--- src/rtl/bnn_pkg.sv ---
// Shared types for the BNN inference blocks: sequencer state encoding and
// layer-select codes presented to the neuron datapath.
package bnn_pkg;

  typedef enum logic [2:0] {
    ST_IDLE = 3'd0,
    ST_LOAD = 3'd1,
    ST_L1   = 3'd2,
    ST_L2   = 3'd3,
    ST_L3   = 3'd4,
    ST_DONE = 3'd5
  } bnn_state_e;

  localparam logic [1:0] LSEL_L1   = 2'd0;
  localparam logic [1:0] LSEL_L2   = 2'd1;
  localparam logic [1:0] LSEL_L3   = 2'd2;
  localparam logic [1:0] LSEL_NONE = 2'd0;

  localparam int RESULT_W = 4;

  function automatic logic [1:0] layer_code(input bnn_state_e st);
    logic [1:0] code;
    case (st)
      ST_L1:   code = LSEL_L1;
      ST_L2:   code = LSEL_L2;
      ST_L3:   code = LSEL_L3;
      default: code = LSEL_NONE;
    endcase
    return code;
  endfunction

endpackage

--- src/rtl/bnn_layer_sequencer_if.sv ---
// Neuron request/acknowledge channel between the layer sequencer (master)
// and the popcount datapath (slave).
interface bnn_layer_sequencer_if #(
  parameter int IDX_W   = 7,
  parameter int SCORE_W = 10
) ();

  logic               nrn_req;
  logic [1:0]         layer_sel;
  logic [IDX_W-1:0]   nrn_idx;
  logic               nrn_ack;
  logic [SCORE_W-1:0] nrn_score;

  modport master (
    output nrn_req,
    output layer_sel,
    output nrn_idx,
    input  nrn_ack,
    input  nrn_score
  );

  modport slave (
    input  nrn_req,
    input  layer_sel,
    input  nrn_idx,
    output nrn_ack,
    output nrn_score
  );

endinterface

--- src/rtl/bnn_argmax.sv ---
// Running-maximum tracker over the output layer; ties keep the earlier index
// and index 0 always seeds the maximum.
module bnn_argmax
  import bnn_pkg::*;
#(
  parameter int IDX_W   = 7,
  parameter int SCORE_W = 10
) (
  input  logic               clk,
  input  logic               rst,
  input  logic               clr,
  input  logic               en,
  input  logic [IDX_W-1:0]   idx,
  input  logic [SCORE_W-1:0] score,
  output logic [IDX_W-1:0]   best_idx
);

  logic [SCORE_W-1:0] best_score_r;
  logic [IDX_W-1:0]   best_idx_r;
  logic               take_s;

  // Decide whether the presented score replaces the current maximum
  always_comb begin
    take_s = 1'b0;
    if (en) begin
      take_s = (idx == {IDX_W{1'b0}}) || (score > best_score_r);
    end else begin
      take_s = 1'b0;
    end
  end

  // Maximum score/index registers
  always_ff @(posedge clk) begin
    if (rst || clr) begin
      best_score_r <= {SCORE_W{1'b0}};
      best_idx_r   <= {IDX_W{1'b0}};
    end else if (take_s) begin
      best_score_r <= score;
      best_idx_r   <= idx;
    end else begin
      best_score_r <= best_score_r;
      best_idx_r   <= best_idx_r;
    end
  end

  assign best_idx = best_idx_r;

endmodule

--- src/rtl/bnn_layer_sequencer.sv ---
// Walks the three BNN layers neuron by neuron, issuing one request per neuron
// with a bubble after each acknowledge, then reports the output-layer argmax.
module bnn_layer_sequencer
  import bnn_pkg::*;
#(
  parameter int L1_N    = 128,
  parameter int L2_N    = 64,
  parameter int L3_N    = 10,
  parameter int SCORE_W = 10,
  parameter int IDX_W   = 7
) (
  input  logic                        clk,
  input  logic                        rst,
  input  logic                        start,
  input  logic                        mode,
  input  logic                        load_done,
  bnn_layer_sequencer_if.master       nrn,
  output logic [2:0]                  state,
  output logic                        busy,
  output logic [RESULT_W-1:0]         result,
  output logic                        result_valid
);

  localparam logic [IDX_W-1:0] IDX_ZERO = {IDX_W{1'b0}};
  localparam logic [IDX_W-1:0] IDX_ONE  = IDX_W'(1);
  localparam logic [IDX_W-1:0] L1_LAST  = IDX_W'(L1_N - 1);
  localparam logic [IDX_W-1:0] L2_LAST  = IDX_W'(L2_N - 1);
  localparam logic [IDX_W-1:0] L3_LAST  = IDX_W'(L3_N - 1);

  bnn_state_e          state_r;
  bnn_state_e          state_nx_s;
  logic                req_r;
  logic                req_nx_s;
  logic [IDX_W-1:0]    idx_r;
  logic [IDX_W-1:0]    idx_nx_s;
  logic [1:0]          lsel_r;
  logic [1:0]          lsel_nx_s;
  logic                busy_r;
  logic                busy_nx_s;
  logic [RESULT_W-1:0] result_r;
  logic [RESULT_W-1:0] result_nx_s;
  logic                rv_r;
  logic                rv_nx_s;

  logic                ack_s;
  logic                wrap_s;
  logic [IDX_W-1:0]    last_idx_s;
  logic [IDX_W-1:0]    best_idx_s;

  // Qualified acknowledge, per-layer last index and end-of-layer detection.
  // The only layer cycle with no request and index 0 is the bubble that
  // follows the final acknowledge of that layer.
  always_comb begin
    ack_s  = nrn.nrn_ack & req_r;
    wrap_s = ~req_r & (idx_r == IDX_ZERO);
    case (state_r)
      ST_L1:   last_idx_s = L1_LAST;
      ST_L2:   last_idx_s = L2_LAST;
      ST_L3:   last_idx_s = L3_LAST;
      default: last_idx_s = IDX_ZERO;
    endcase
  end

  // Next-state logic
  always_comb begin
    state_nx_s = state_r;
    case (state_r)
      ST_IDLE: begin
        if (start) begin
          state_nx_s = mode ? ST_L1 : ST_LOAD;
        end else begin
          state_nx_s = ST_IDLE;
        end
      end
      ST_LOAD: begin
        if (load_done) begin
          state_nx_s = ST_IDLE;
        end else begin
          state_nx_s = ST_LOAD;
        end
      end
      ST_L1: begin
        if (wrap_s) begin
          state_nx_s = ST_L2;
        end else begin
          state_nx_s = ST_L1;
        end
      end
      ST_L2: begin
        if (wrap_s) begin
          state_nx_s = ST_L3;
        end else begin
          state_nx_s = ST_L2;
        end
      end
      ST_L3: begin
        if (wrap_s) begin
          state_nx_s = ST_DONE;
        end else begin
          state_nx_s = ST_L3;
        end
      end
      ST_DONE: state_nx_s = ST_IDLE;
      default: state_nx_s = ST_IDLE;
    endcase
  end

  // Next values of the registered outputs
  always_comb begin
    req_nx_s = 1'b0;
    idx_nx_s = IDX_ZERO;
    case (state_r)
      ST_IDLE: begin
        req_nx_s = start & mode;
        idx_nx_s = IDX_ZERO;
      end
      ST_L1, ST_L2, ST_L3: begin
        if (req_r) begin
          if (ack_s) begin
            req_nx_s = 1'b0;
            idx_nx_s = (idx_r == last_idx_s) ? IDX_ZERO : (idx_r + IDX_ONE);
          end else begin
            req_nx_s = 1'b1;
            idx_nx_s = idx_r;
          end
        end else if (wrap_s) begin
          // Entering the next layer requests neuron 0 immediately; L3 goes to DONE
          req_nx_s = (state_r != ST_L3);
          idx_nx_s = IDX_ZERO;
        end else begin
          req_nx_s = 1'b1;
          idx_nx_s = idx_r;
        end
      end
      default: begin
        req_nx_s = 1'b0;
        idx_nx_s = IDX_ZERO;
      end
    endcase

    lsel_nx_s = layer_code(state_nx_s);
    busy_nx_s = (state_nx_s != ST_IDLE);
    rv_nx_s   = (state_nx_s == ST_DONE);
    if (state_nx_s == ST_DONE) begin
      result_nx_s = RESULT_W'(best_idx_s);
    end else begin
      result_nx_s = result_r;
    end
  end

  // State register and registered outputs
  always_ff @(posedge clk) begin
    if (rst) begin
      state_r  <= ST_IDLE;
      req_r    <= 1'b0;
      idx_r    <= IDX_ZERO;
      lsel_r   <= LSEL_NONE;
      busy_r   <= 1'b0;
      result_r <= {RESULT_W{1'b0}};
      rv_r     <= 1'b0;
    end else begin
      state_r  <= state_nx_s;
      req_r    <= req_nx_s;
      idx_r    <= idx_nx_s;
      lsel_r   <= lsel_nx_s;
      busy_r   <= busy_nx_s;
      result_r <= result_nx_s;
      rv_r     <= rv_nx_s;
    end
  end

  bnn_argmax #(
    .IDX_W   (IDX_W),
    .SCORE_W (SCORE_W)
  ) u_argmax (
    .clk      (clk),
    .rst      (rst),
    .clr      (state_r == ST_IDLE),
    .en       (ack_s & (state_r == ST_L3)),
    .idx      (idx_r),
    .score    (nrn.nrn_score),
    .best_idx (best_idx_s)
  );

  assign nrn.nrn_req   = req_r;
  assign nrn.nrn_idx   = idx_r;
  assign nrn.layer_sel = lsel_r;
  assign state         = state_r;
  assign busy          = busy_r;
  assign result        = result_r;
  assign result_valid  = rv_r;

endmodule

--- src/flat_wrapper.sv ---
// flat-port wrapper written by rule: the top's interface ports become plain ports
module bnn_layer_sequencer_flat import bnn_pkg::*;
#(
  parameter int L1_N    = 128,
  parameter int L2_N    = 64,
  parameter int L3_N    = 10,
  parameter int SCORE_W = 10,
  parameter int IDX_W   = 7
)
  (clk, rst, start, mode, load_done, state, busy, result, result_valid, nrn_nrn_req, nrn_layer_sel, nrn_nrn_idx, nrn_nrn_ack, nrn_nrn_score);
  bnn_layer_sequencer_if #(.IDX_W(IDX_W), .SCORE_W(SCORE_W)) nrn_i ();
  input  logic clk;
  input  logic rst;
  input  logic start;
  input  logic mode;
  input  logic load_done;
  output logic [2:0] state;
  output logic busy;
  output logic [RESULT_W-1:0] result;
  output logic result_valid;
  output wire logic [$bits(nrn_i.nrn_req)-1:0] nrn_nrn_req;
  output wire logic [$bits(nrn_i.layer_sel)-1:0] nrn_layer_sel;
  output wire logic [$bits(nrn_i.nrn_idx)-1:0] nrn_nrn_idx;
  input wire logic [$bits(nrn_i.nrn_ack)-1:0] nrn_nrn_ack;
  input wire logic [$bits(nrn_i.nrn_score)-1:0] nrn_nrn_score;
  assign nrn_nrn_req = nrn_i.nrn_req;
  assign nrn_layer_sel = nrn_i.layer_sel;
  assign nrn_nrn_idx = nrn_i.nrn_idx;
  assign nrn_i.nrn_ack = nrn_nrn_ack;
  assign nrn_i.nrn_score = nrn_nrn_score;
  bnn_layer_sequencer #(.L1_N(L1_N), .L2_N(L2_N), .L3_N(L3_N), .SCORE_W(SCORE_W), .IDX_W(IDX_W)) u_core (.clk(clk), .rst(rst), .start(start), .mode(mode), .load_done(load_done), .nrn(nrn_i), .state(state), .busy(busy), .result(result), .result_valid(result_valid));
endmodule
--- config.mk ---
export PLATFORM = asap7
export DESIGN_NAME = bnn_layer_sequencer_flat
export DESIGN_NICKNAME = d
export VERILOG_FILES = /design/src/rtl/bnn_pkg.sv /design/src/rtl/bnn_layer_sequencer_if.sv /design/src/rtl/bnn_argmax.sv /design/src/rtl/bnn_layer_sequencer.sv /design/src/flat_wrapper.sv
export SDC_FILE = /design/constraint.sdc
export NUM_CORES = 1
export LEC_CHECK = 0
export CAP_MARGIN = 5
export CORE_AREA = 1 1 8 8.2
export CORNER = BC
export DETAILED_ROUTE_END_ITERATION = 8
export DIE_AREA = 0 0 9 9.2
export DONT_BUFFER_PORTS = 1
export GPL_TIMING_DRIVEN = 0
export PLACE_DENSITY = 0.74
export SLEW_MARGIN = 20
export SYNTH_ARGS = -nofsm -noshare
export SYNTH_HDL_FRONTEND = slang
export SYNTH_SLANG_ARGS = --single-unit
--- constraint.sdc ---
# times in ps, capacitances in fF
create_clock -name clk -period 230 [get_ports clk]
set_clock_uncertainty 15 [all_clocks]
set_input_delay 23 -clock clk [delete_from_list [all_inputs] [get_ports clk]]
set_output_delay 23 -clock clk [all_outputs]
set_load 10 [all_outputs]
Word-level counts from Yosys, hierarchy flattened
Index checks and enable logic that the tools add are counted.

storage, ports and cells
  register bits after elaboration = 33
  input bits = 16
  output and inout bits = 19
  word-level logic and storage cells = 54

cells by class
  add/sub/neg operators = 1
  $lt $le $gt $ge = 1
  eq/ne operators = 10
  muxes and demuxes = 18
  bitwise logic cells = 6
  reduce and logical (&&, ||, !) cells = 9

operator list
  cell                 number
  $mux 7               4
  $pmux 7 s3           1
  $pmux 3 s5           1
  $gt 10x10->1         1
  $eq 3x2->1 const B   3
  $eq 3x3->1 const B   3
  $add 7x1->7 const B  1
  $eq 7x7->1           1
  $logic_not 7->1      1
  $mux 1               7
  $mux 3               2
  $and 1x1->1          4
  $pmux 2 s2           1
  $eq 3x1->1 const B   1
  $logic_not 3->1      1
  $ne 3x3->1 const B   1
  $reduce_bool 3->1    1
  $reduce_or 3->1      1
  $logic_or 1x1->1     2
  $mux 2               1
  $ne 2x2->1 const B   1
  $not 1->1            2
  $pmux 1 s2           1
  $reduce_and 2->1     1
  other kinds (2)      2

Depth between registers and ports, before layout
Gate-level depths: netlist of run 1.

  word-level depth = 6
  mapped depth = 8

By module
Synthesis of run 1 repeated with hierarchy kept, for this count alone.

second synthesis, totals
  cell total of the unflattened synthesis = 224
  area, all modules = 30.589 µm²

modules (own cells, without submodules)
  module               times used  cells each  area an instance (µm²)  sequential area each (µm²)
  bnn_argmax           1           109         15.440                  4.957
  bnn_layer_sequencer  1           115         15.149                  5.540

Worst setup path after synthesis of run 1
Ideal clock, no wire load.

  path type = register -> register
  from = reg u_core.req_r, in the netlist u_core.nrn.nrn_req
  to = reg u_core.u_argmax.best_idx_r[0], in the netlist u_core.u_argmax.best_idx[0]
  setup time = 10.1 ps
  arrival time = 204.8 ps
  data required time = 204.9 ps
  setup slack = 0.2 ps
  cell stages (with the launch flop) = 8
  path buffers = 1
  clock period less this slack = 229.8 ps
  cell sequence = DFFHQNx1 -> INVx1 -> AND2x2 -> AND2x2 -> OA21x2 -> BUFx4 -> AO21x1 -> OA211x2

between the ends
  longest elaborated chain between the ends = 3

RTL lines
  element                   line                        source
  start: declaration        bnn_layer_sequencer.sv:32   logic req_r;
  start signal: assignment  bnn_layer_sequencer.sv:163  req_r <= req_nx_s;
  $and 1x1->1               bnn_layer_sequencer.sv:54   ack_s = nrn.nrn_ack & req_r;
  $and 1x1->1               bnn_layer_sequencer.sv:179  .en (ack_s & (state_r == ST_L3)),
  $mux 1                    bnn_argmax.sv:25            if (en) begin
  end signal: assignment    bnn_argmax.sv:36            best_idx_r <= {IDX_W{1'b0}};
  end signal: assignment    bnn_argmax.sv:39            best_idx_r <= idx;
  end signal: assignment    bnn_argmax.sv:42            best_idx_r <= best_idx_r;
  end: declaration          bnn_argmax.sv:19            logic [IDX_W-1:0] best_idx_r;

No other way between the ends.
A chain may end at the register's enable or synchronous reset.

Final worst setup path of run 1
  from = reg u_core.u_argmax.best_score_r[6]
  to = reg u_core.u_argmax.best_score_r[3]

between the ends
  longest elaborated chain between the ends = 3

RTL lines
  element                   line              source
  start: declaration        bnn_argmax.sv:18  logic [SCORE_W-1:0] best_score_r;
  start signal: assignment  bnn_argmax.sv:35  best_score_r <= {SCORE_W{1'b0}};
  start signal: assignment  bnn_argmax.sv:38  best_score_r <= score;
  start signal: assignment  bnn_argmax.sv:41  best_score_r <= best_score_r;
  $gt 10x10->1              bnn_argmax.sv:26  take_s = (idx == {IDX_W{1'b0}}) || (score > best_score_r);
  $logic_or 1x1->1          bnn_argmax.sv:26
  $mux 1                    bnn_argmax.sv:25

No other way between the ends.

==> out/metrics.yaml, run 1 <==
global_routing:
  grt_overflow: 0
  grt.total_usage_pct: 7.31
  grt_pass1_vias: 1871
  grt_pass1_wl_um: 782
  grt_max_degree: 11
layout:
  design_area_um2: 31.7
  layout-area-overhead-vs-synth_pct: 22.0
  final_common_cell: "BUFx2"
  final_nets: 274
  layout_common_cells: "BUFx2 (45), INVx1 (32), DFFHQNx1 (30)"
  drive_gt1_share_pct: 47.5
  antenna_cells: 0
yosys:
  yosysSeqAreaShare_pct: 37.0
  synthArstFlopShare_pct: 0
  yosysTopAreaCell: "DFFHQNx1"
  synth.distinct_cells: 29
  synth_cells: 209
  yosysWarnings: 1
  avgSynthCellArea_um2: 0.125
  synth_nets: 225
  synth_top_area_share_pct: 37.0
  synth_area_leaders: "DFFHQNx1 (37%), OA211x2 (9.4%), AO21x1 (7.7%)"
  ys_ff_latch: 33
  synthesis.area_um2: 26.0
  synth_ff_type: "DFFHQNx1"
clock_network:
  clk_latency_ps: 38
  cts_sinks: 33
  cts.clk_slew.worst_paths_ps: 23
  cts_tree: "done"
  h-tree-depth: 2
  cts.path.max_buffers: 2
  cts_buffers: 5
  ctsRootBufferMaster: "BUFx2"
routing:
  wl_m3_um: 218
  routed_wl_um: 480
  vias: 1958
  wl_per_cell_um: 1.54
  viasPerCell: 6.30
  dr.first_iter.drc_count: 47
  wl_m4_um: 47
  drc: 0
  wl_m2_um: 191
  dr.pass1.iters: 3
  drtAntennaViolNets: 0
sta:
  post-route-period-util_pct: 100
  drv_slew: 0
  worst_pin_slew_ps: 81.7
  postLayoutSetupSlackWorst_ps: 0.0311
  rsz0062_at_grt: "yes"
  finalHoldViolations: 0
  min_period_ps: 230
  timing.fmax_mhz: 4350
  setup_viol: 0
  slew_headroom_pct: 74.5
power_and_ir_drop:
  pwr_density_cell_nw_per_um2: 15000
  ir_drop_uv: 2910
  p_leak_nw: 22.7
placement:
  gp_congestion: 0.511
  io_buffers: 0
  placed_cell_area_um2: 27.5
  post-place-ws_ps: -12.4
  dp_hpwl_um: 340
job:
  maxCapViolCount: 0
setup_path:
  crit_start: "u_core.u_argmax.best_score_r[6]"
  r2r_start: "u_core.u_argmax.best_score_r[6]"
  critPathRequiredTime_ps: 251
  critical_path_class: "flop to flop"
  cp-start-kind: "flop"
  path_max_fanout: 10
  end_kind: "flop"
  cp_data_arrival_time_ps: 251
worst_hold_path:
  min_from: "nrn_nrn_score[8]"
  hp-class: "input pin to flop"
outcome:
  outcome: "finished clean"
floorplan:
  fp.dieH_um: 9.20
  die_w_um: 9
  initial_utilization_pct: 53.2
  core-area_um2: 48.9
  die_area_um2: 82.8
  io_pins: 35
  core.rowCount: 26
kinds of logic after synthesis:
group,after synthesis,synth area share (%)
AO/OA/AOI/OAI,63,26.0
AND/OR/NAND/NOR,56,19.7
buffers and inverters,43,8.80
flip-flops,33,37.0
XOR/XNOR,13,8.01
adder cells (fa/ha/maj),1,0.504
synthesized netlist by cell type (all sizes together) (6+ instances only):
master / instances
AND2: 8
AND3: 11
AND4: 8
AO21: 23
BUF: 7
DFFHQN: 33
INV: 36
NAND2: 9
OA21: 7
OA211: 21
OR3: 9
XNOR2: 6
XOR2: 7
worst max-delay path, stage by stage (launching register included):
cell and delay (ps):
DFFHQNx1 45, AO22x1 22, OA211x2 25, OA22x2 19
OR4x2 38, BUFx6f 20, AO21x1 16, OA211x2 26
metrics by stage:
stage	setup TNS (ps)	instances	hold WS, ps	util [%]	power (W)
after floorplan	0	209	3.52	-	0.000308
after global routing	-4.05	311	0.0954	64.9	0.000487
after global placement	-130	261	4.16	56.3	0.000313
after CTS	0	303	0.0431	63.4	0.000472
final	0	311	1.14	64.9	0.000475
after detailed placement	-118	261	4.41	56.3	0.000313
power breakdown:
group / leakage (nW) / switching (W) / internal [W] / total (W)
combinational: 16.5 / 0.0000543 / 0.0000400 / 0.0000943
sequential: 5.56 / 0.00000353 / 0.000223 / 0.000227
clock: 0.620 / 0.0000749 / 0.0000793 / 0.000154
total: 22.7 / 0.000133 / 0.000342 / 0.000475
path summary, 6_finish.rpt:
kind / slack [ps] / cells after the start / end
setup / recovery: 0.03 / 7 / u_core.u_argmax.best_score_r[3]
hold / removal: 1 / 3 / u_core.u_argmax.best_score_r[8]
setup reg to reg: 0.03 / 7 / u_core.u_argmax.best_score_r[3]
hold reg to reg: 35 / 2 / u_core.result[3]
metal layers:
layer | up-vias | share of wire (%) | GRT usage [%]
M2 | 1019 | 40 | 16.8
M5 | 0 | 4.8 | 2.54
M6 | 0 | 0 | 0
M1 | 821 | - | -
M3 | 94 | 45 | 13.1
M4 | 24 | 9.8 | 3.57
M7 | - | 0 | 0
repair_timing:
item                                    CTS  global route
resized for setup                         4             6
endpoints found under the hold margin    22             6
setup buffers                             3             2
endpoints found under the setup margin   11            16
pin swaps                                 0             1
hold buffers                             31             6
sequential cells by signal (all words and copies together) (netlist names):
name	flops
u_core.nrn.layer_sel	2
u_core.u_argmax.best_idx	4
u_core.busy	1
u_core.u_argmax.best_score_r	10
u_core.state	3
u_core.nrn.nrn_req	1
u_core.result_valid	1
u_core.result	4
u_core.nrn.nrn_idx	7
area by class of cell:
cell class | instances | area [um2]
Fill cell | 281 | 17.2
Tap cell | 52 | 1.52
Timing Repair Buffer | 42 | 3.13
Sequential cell | 33 | 9.67
Multi-Input combinational cell | 133 | 14.2
Clock buffer | 8 | 0.831
Buffer | 7 | 0.714
Inverter | 36 | 1.65
(Power assumes the default switching activity.)
==> inputs of run 2 (changes only) <==
--- a/config.mk
+++ b/config.mk
@@ -6,14 +6,13 @@
 export NUM_CORES = 1
 export LEC_CHECK = 0
 export CAP_MARGIN = 5
-export CORE_AREA = 1 1 8 8.2
+export CORE_AREA = 1 1 9.2 9.4
 export CORNER = BC
 export DETAILED_ROUTE_END_ITERATION = 8
-export DIE_AREA = 0 0 9 9.2
+export DIE_AREA = 0 0 10.2 10.4
 export DONT_BUFFER_PORTS = 1
 export GPL_TIMING_DRIVEN = 0
-export PLACE_DENSITY = 0.74
-export SLEW_MARGIN = 20
+export HOLD_SLACK_MARGIN = 6.0
 export SYNTH_ARGS = -nofsm -noshare
 export SYNTH_HDL_FRONTEND = slang
 export SYNTH_SLANG_ARGS = --single-unit
==> run 2 against run 1 <==
Compared with the run above: register-to-register slack barely moved; core utilization fell by 15 points; worst setup slack improved by 0.41 ps; routed wire length rose by 8.3%; non-clock buffer count rose by 4; highest routed layer unchanged.
==> out/metrics.yaml, run 2 (synthesis gave the netlist of run 1 again) <==
global_routing:
  grt.total_usage_pct: 6.28  # -1.0 points
  grt_max_degree: 12  # +1
  grt_overflow: 0  # unchanged
  grt_pass1_wl_um: 846  # +8.2%
  grt_pass1_vias: 1896  # +1.3%
placement:
  io_buffers: 0  # unchanged
  dp_hpwl_um: 362  # +6.5%
  gp_congestion: 0.513  # +0.23%
  post-place-ws_ps: -10.8  # +1.54 ps
layout:
  final_common_cell: "BUFx2"
  regMostFlops: "u_core.u_argmax.best_score_r"
  largest_reg_flops: 10  # unchanged
  layout_common_cells: "BUFx2 (50), INVx1 (32), DFFHQNx1 (30)"
  layout-area-overhead-vs-synth_pct: 25.6
  drive_gt1_share_pct: 48.3  # +0.80 points
  final_nets: 278  # +1.5%
  antenna_cells: 0  # unchanged
clock_network:
  ctsRootBufferMaster: "BUFx2"
  cts_buffers: 5  # unchanged
  cts.path.max_buffers: 2  # unchanged
  cts_sinks: 33  # unchanged
  clk_latency_ps: 39  # about the same
  cts_tree: "done"
  h-tree-depth: 2  # unchanged
  cts.clk_slew.worst_paths_ps: 25  # +2 ps
setup_path:
  path_max_fanout: 10  # unchanged
  crit_buf_inv: 1  # unchanged
  critical_path_class: "flop to flop"
  end_kind: "flop"
  cp_slowest_cell: "DFFHQNx1"
  critPathRequiredTime_ps: 253  # +2 ps
  max_stage_delay_ps: 45  # about the same
  cp_top_family: "compound AO/OA/AOI/OAI gates"
  crit_chain: "OA211x2 > AO21x1 > OA21x2 > OR4x2 > BUFx6f > AO21x1 > OA211x2"
  cp-start-kind: "flop"
  cp_data_arrival_time_ps: 253  # about the same
routing:
  wl_per_cell_um: 1.61  # +4.3%
  dr.pass1.iters: 4  # +1
  vias: 1999  # +2.1%
  dr.first_iter.drc_count: 23  # -51%
  viasPerCell: 6.19  # -1.7%
  routed_wl_um: 520  # +8.3%
  drtAntennaViolNets: 0  # unchanged
  drc: 0  # unchanged
worst_hold_path:
  hp-class: "input pin to flop"
floorplan:
  core.rowCount: 30  # +15%
  initial_utilization_pct: 39.4  # -14 points
  io_pins: 35  # unchanged
  die_area_um2: 106  # +28%
  fp.dieH_um: 10.4  # +13%
  core-area_um2: 66.0  # +35%
  die_w_um: 10.2  # +13%
power_and_ir_drop:
  pwr_density_cell_nw_per_um2: 16800  # +12%
  ir_drop_uv: 4800  # +65%
  p_leak_nw: 23.3  # +2.6%
sta:
  timing.fmax_mhz: 4360  # +0.18%
  min_period_ps: 230  # -0.408 ps
  postLayoutSetupSlackWorst_ps: 0.440  # +0.408 ps
  worst_pin_slew_ps: 81.1  # -0.634 ps
  drv_slew: 0  # unchanged
  rsz0062_at_grt: "yes"
  setup_viol: 0  # unchanged
  finalHoldViolations: 0  # unchanged
  tns_ps: 0  # unchanged
  post-route-period-util_pct: 99.8  # -0.18 points
  slew_headroom_pct: 74.7  # +0.20 points
outcome:
  outcome: "finished clean"
job:
  maxCapViolCount: 0  # unchanged
run 2: layout make-up:
class                           instances  area, um2
Fill cell                             387       33.4
Multi-Input combinational cell        133       14.2
Sequential cell                        33       9.67
Timing Repair Buffer                   46       3.41
Tap cell                               60       1.75
Inverter                               36       1.65
Clock buffer                            8       1.27
Buffer                                  7      0.714
run 2: path summary, 6_finish.rpt:
kind                                                 startpoint  slack, ps                          end  cells after the start
worst max-delay path            u_core.u_argmax.best_score_r[4]        0.4  u_core.u_argmax.best_idx[0]                      7
worst min-delay path                                      start          7      u_core.nrn.layer_sel[1]                      4
worst max register to register  u_core.u_argmax.best_score_r[4]        0.4  u_core.u_argmax.best_idx[0]                      7
worst min register to register      u_core.u_argmax.best_idx[1]         35             u_core.result[1]                      2
run 2: power breakdown:
group / switching (W) / internal [W]
Sequential: 0.00000345 / 0.000223
Combinational: 0.0000551 / 0.0000416
Clock: 0.0000816 / 0.000146
Total: 0.000140 / 0.000410
run 2: worst min-delay path, stage by stage:
cell,delay (ps)
AND3x1,15
OA21x2,15
OAI21x1,8
AND3x1,13
run 2: stage by stage:
step / cell area, um2 / util, % / std cells / hold slack [ps] / total power [W]
finish: 32.7 / 49.5 / 323 / 6.98 / 0.000551
global route: 32.7 / 49.5 / 323 / 7.33 / 0.000562
CTS: 32.5 / 49.2 / 322 / 6.16 / 0.000552
detailed placement: 27.8 / 42.1 / 269 / 4.36 / 0.000314
global placement: 27.8 / 42.1 / 269 / 4.32 / 0.000314
floorplan: 26.0 / - / 209 / 3.52 / 0.000308
run 2: timing repair:
| action | in CTS | in global routing |
|---|---|---|
| pin swaps | 0 | 2 |
| hold buffers | 42 | 0 |
| gates resized for setup | 5 | 5 |
| endpoints found under the hold margin | 28 | 0 |
| endpoints found under the setup margin | 13 | 16 |
| setup buffers | 3 | 1 |
run 2: metal layers:
| layer | wire length [um] | up-vias | track usage, % |
|---|---|---|---|
| M1 | - | 829 | - |
| M2 | 212 | 1044 | 14.2 |
| M3 | 237 | 103 | 11.6 |
| M4 | 46 | 23 | 2.79 |
| M5 | 23 | 0 | 2.39 |
| M6 | 0 | 0 | 0 |
| M7 | 0 | - | 0 |
==> inputs of run 3 (changes only) <==
--- a/config.mk
+++ b/config.mk
@@ -5,12 +5,12 @@
 export SDC_FILE = /design/constraint.sdc
 export NUM_CORES = 1
 export LEC_CHECK = 0
+export BUFFER_PORTS_ARGS = -buffer_cell BUFx2_ASAP7_75t_R
 export CAP_MARGIN = 5
 export CORE_AREA = 1 1 9.2 9.4
 export CORNER = BC
 export DETAILED_ROUTE_END_ITERATION = 8
 export DIE_AREA = 0 0 10.2 10.4
-export DONT_BUFFER_PORTS = 1
 export GPL_TIMING_DRIVEN = 0
 export HOLD_SLACK_MARGIN = 6.0
 export SYNTH_ARGS = -nofsm -noshare
==> run 3 against run 2 <==
Compared with the run above: die area is the same; via count grew 2.7%; cell count grew 6.8%; total power shrank 12%; sequential power is essentially flat; design area grew 3.4%; combinational power grew 9%; critical path depth is the same; clock power shrank 32%; largest power group unchanged.
==> out/metrics.yaml, run 3 (synthesis gave the netlist of run 1 again) <==
floorplan:
  fp.dieH_um: 10.4  # unchanged
  core.rowCount: 30  # unchanged
  die_w_um: 10.2  # unchanged
  initial_utilization_pct: 39.4  # unchanged
  io_pins: 35  # unchanged
  core-area_um2: 66.0  # unchanged
  die_area_um2: 106  # unchanged
setup_path:
  crit_start: "u_core.u_argmax.best_score_r[7]"
  rr_worst_depth: 7  # unchanged
  crit_buf_inv: 1  # unchanged
  cp_data_arrival_time_ps: 250  # -3 ps
  r2r_start: "u_core.u_argmax.best_score_r[7]"
  crit_cells: 7  # unchanged
  cp_slowest_cell: "DFFHQNx1"
  timing.rr.end: "u_core.u_argmax.best_score_r[3]"
  crit_chain: "AO22x1 > OA211x2 > OA22x2 > OR4x2 > BUFx6f > AO21x1 > OA211x2"
  regToRegSetupSlack_ps: 3  # +2 ps
  crit_path_frequent_cell: "OA211x2"
  end_kind: "flop"
  critPathRequiredTime_ps: 253  # about the same
  critical_path_class: "flop to flop"
  max_stage_delay_ps: 45  # about the same
  cp_top_family: "compound AO/OA/AOI/OAI gates"
  endpoint: "u_core.u_argmax.best_score_r[3]"
  path_max_fanout: 10  # unchanged
  cp-start-kind: "flop"
sta:
  setup_viol: 0  # unchanged
  worst_pin_slew_ps: 45.1  # -36.0 ps
  finalHoldViolations: 0  # unchanged
  slew_headroom_pct: 85.9  # +11 points
  postLayoutSetupSlackWorst_ps: 2.58  # +2.14 ps
  post-route-period-util_pct: 98.9  # -0.93 points
  rsz0062_at_grt: "yes"
  min_period_ps: 227  # -2.14 ps
  drv_slew: 0  # unchanged
  timing.fmax_mhz: 4400  # +0.94%
global_routing:
  use_m4_pct: 2.44  # -0.35 points
  grt_max_degree: 11  # -1
  grt_overflow: 0  # unchanged
  grt_util_m2_pct: 14.8  # +0.54 points
  grt_pass1_vias: 2041  # +7.6%
  m3_usage_pct: 11.5  # -0.087 points
  grt_pass1_wl_um: 874  # +3.3%
  grt.busiest_layer: "M2"
  grt.total_usage_pct: 6.37  # +0.086 points
clock_network:
  cts.clk_slew.worst_paths_ps: 23  # -2 ps
  h-tree-depth: 2  # unchanged
  ctsRootBufferMaster: "BUFx2"
  clk_latency_ps: 37  # about the same
  cts_sinks: 33  # unchanged
  cts_buffers: 5  # unchanged
  cts.path.max_buffers: 2  # unchanged
  cts_tree: "done"
outcome:
  outcome: "finished clean"
routing:
  wl_m4_um: 39  # -15%
  dr.pass1.iters: 2  # -2
  vias: 2052  # +2.7%
  viasPerCell: 5.95  # -3.9%
  drtAntennaViolNets: 0  # unchanged
  wl_m3_um: 241  # +1.7%
  drc: 0  # unchanged
  dr.first_iter.drc_count: 20  # -13%
  wl_m2_um: 217  # +2.4%
  routed_wl_um: 524  # +0.77%
  wl_per_cell_um: 1.52  # -5.7%
power_and_ir_drop:
  p_switching_w: 0.000137  # -2.0%
  ir_drop_uv: 3280  # -32%
  pwr-share-comb_pct: 21.6  # +4.0 points
  p_leak_nw: 24.2  # +3.9%
  pwr-share-clk_pct: 31.8  # -9.5 points
  switching_share_pct: 28.3  # +2.8 points
  p_int_w: 0.000348  # -15%
  seq_power_share_pct: 46.6  # +5.4 points
  pwr_density_cell_nw_per_um2: 14400  # -15%
job:
  maxCapViolCount: 0  # unchanged
placement:
  gp_congestion: 0.524  # +2.2%
  io_buffers: 34  # +34
  dp_hpwl_um: 374  # +3.2%
  post-place-ws_ps: -12.0  # -1.23 ps
  dp.cells: 303  # +13%
  placed_cell_area_um2: 30.3  # +8.9%
layout:
  fin_util_pct: 51.2  # +1.7 points
  design_area_um2: 33.8  # +3.4%
  final_common_cell: "BUFx2"
  antenna_cells: 0  # unchanged
  layout-area-overhead-vs-synth_pct: 29.9
  largest_reg_flops: 10  # unchanged
  layout_common_cells: "BUFx2 (69), INVx1 (35), DFFHQNx1 (32)"
  drive_gt1_share_pct: 50.5  # +2.2 points
  regMostFlops: "u_core.u_argmax.best_score_r"
  final_nets: 300  # +7.9%
  final_cells: 345  # +6.8%
worst_hold_path:
  hp-class: "input pin to flop"
  hold_path_depth: 4  # unchanged
run 3: worst min-delay path by stage:
stage | to | from | slack [ps]
2_1_floorplan | u_core.state[0] | rst | 4
3_3_place_gp | u_core.state[0] | rst | 21
3_5_place_dp | u_core.state[0] | rst | 22
4_1_cts | u_core.nrn.nrn_idx[0] | nrn_nrn_ack | 8
5_1_grt | u_core.nrn.nrn_idx[0] | nrn_nrn_ack | 8
6_report | u_core.nrn.nrn_idx[0] | nrn_nrn_ack | 9
run 3: final cells by class:
cell class / count / area (um2)
Clock buffer: 8 / 0.831
Timing Repair Buffer: 68 / 5.06
Sequential cell: 33 / 9.64
Tap cell: 60 / 1.75
Multi-Input combinational cell: 133 / 14.2
Fill cell: 371 / 32.2
Buffer: 7 / 0.714
Inverter: 36 / 1.59
run 3: power groups by stage:
stage | Combinational (W) | Clock, W | Sequential (W)
6_report | 0.000105 | 0.000155 | 0.000226
5_1_grt | 0.000109 | 0.000163 | 0.000226
4_1_cts | 0.000105 | 0.000157 | 0.000226
3_5_place_dp | 0.0000936 | 0 | 0.000235
3_3_place_gp | 0.0000932 | 0 | 0.000235
2_1_floorplan | 0.0000729 | 0 | 0.000235
run 3: repair_timing:
item / 4_1_cts / 5_1_grt
setup buffers: 5 / 2
pin swaps: 0 / 8
endpoints found under the setup margin: 10 / 10
resized for setup: 3 / 1
hold buffers: 27 / 0
hold endpoints to repair: 18 / 0
run 3: layer usage:
| metal | up-vias | part of all wire, % |
|---|---|---|
| M7 | - | 0 |
| M2 | 1065 | 41 |
| M6 | 0 | 0 |
| M3 | 91 | 46 |
| M4 | 23 | 7.4 |
| M1 | 873 | - |
| M5 | 0 | 5.0 |
run 3: worst min-delay path: cells and delay by family:
kind	cells	cell delay, ps
buffers and inverters	2	24
AND/OR/NAND/NOR	1	12
AO/OA/AOI/OAI	1	15
run 3: per-stage QoR:
step	hold WS (ps)	setup TNS, ps	total power, W
floorplan	3.52	0	0.000308
global placement	21.2	-95.4	0.000328
detailed placement	21.5	-117	0.000328
CTS	7.79	0	0.000488
global route	7.76	-6.29	0.000499
finish	8.96	0	0.000485
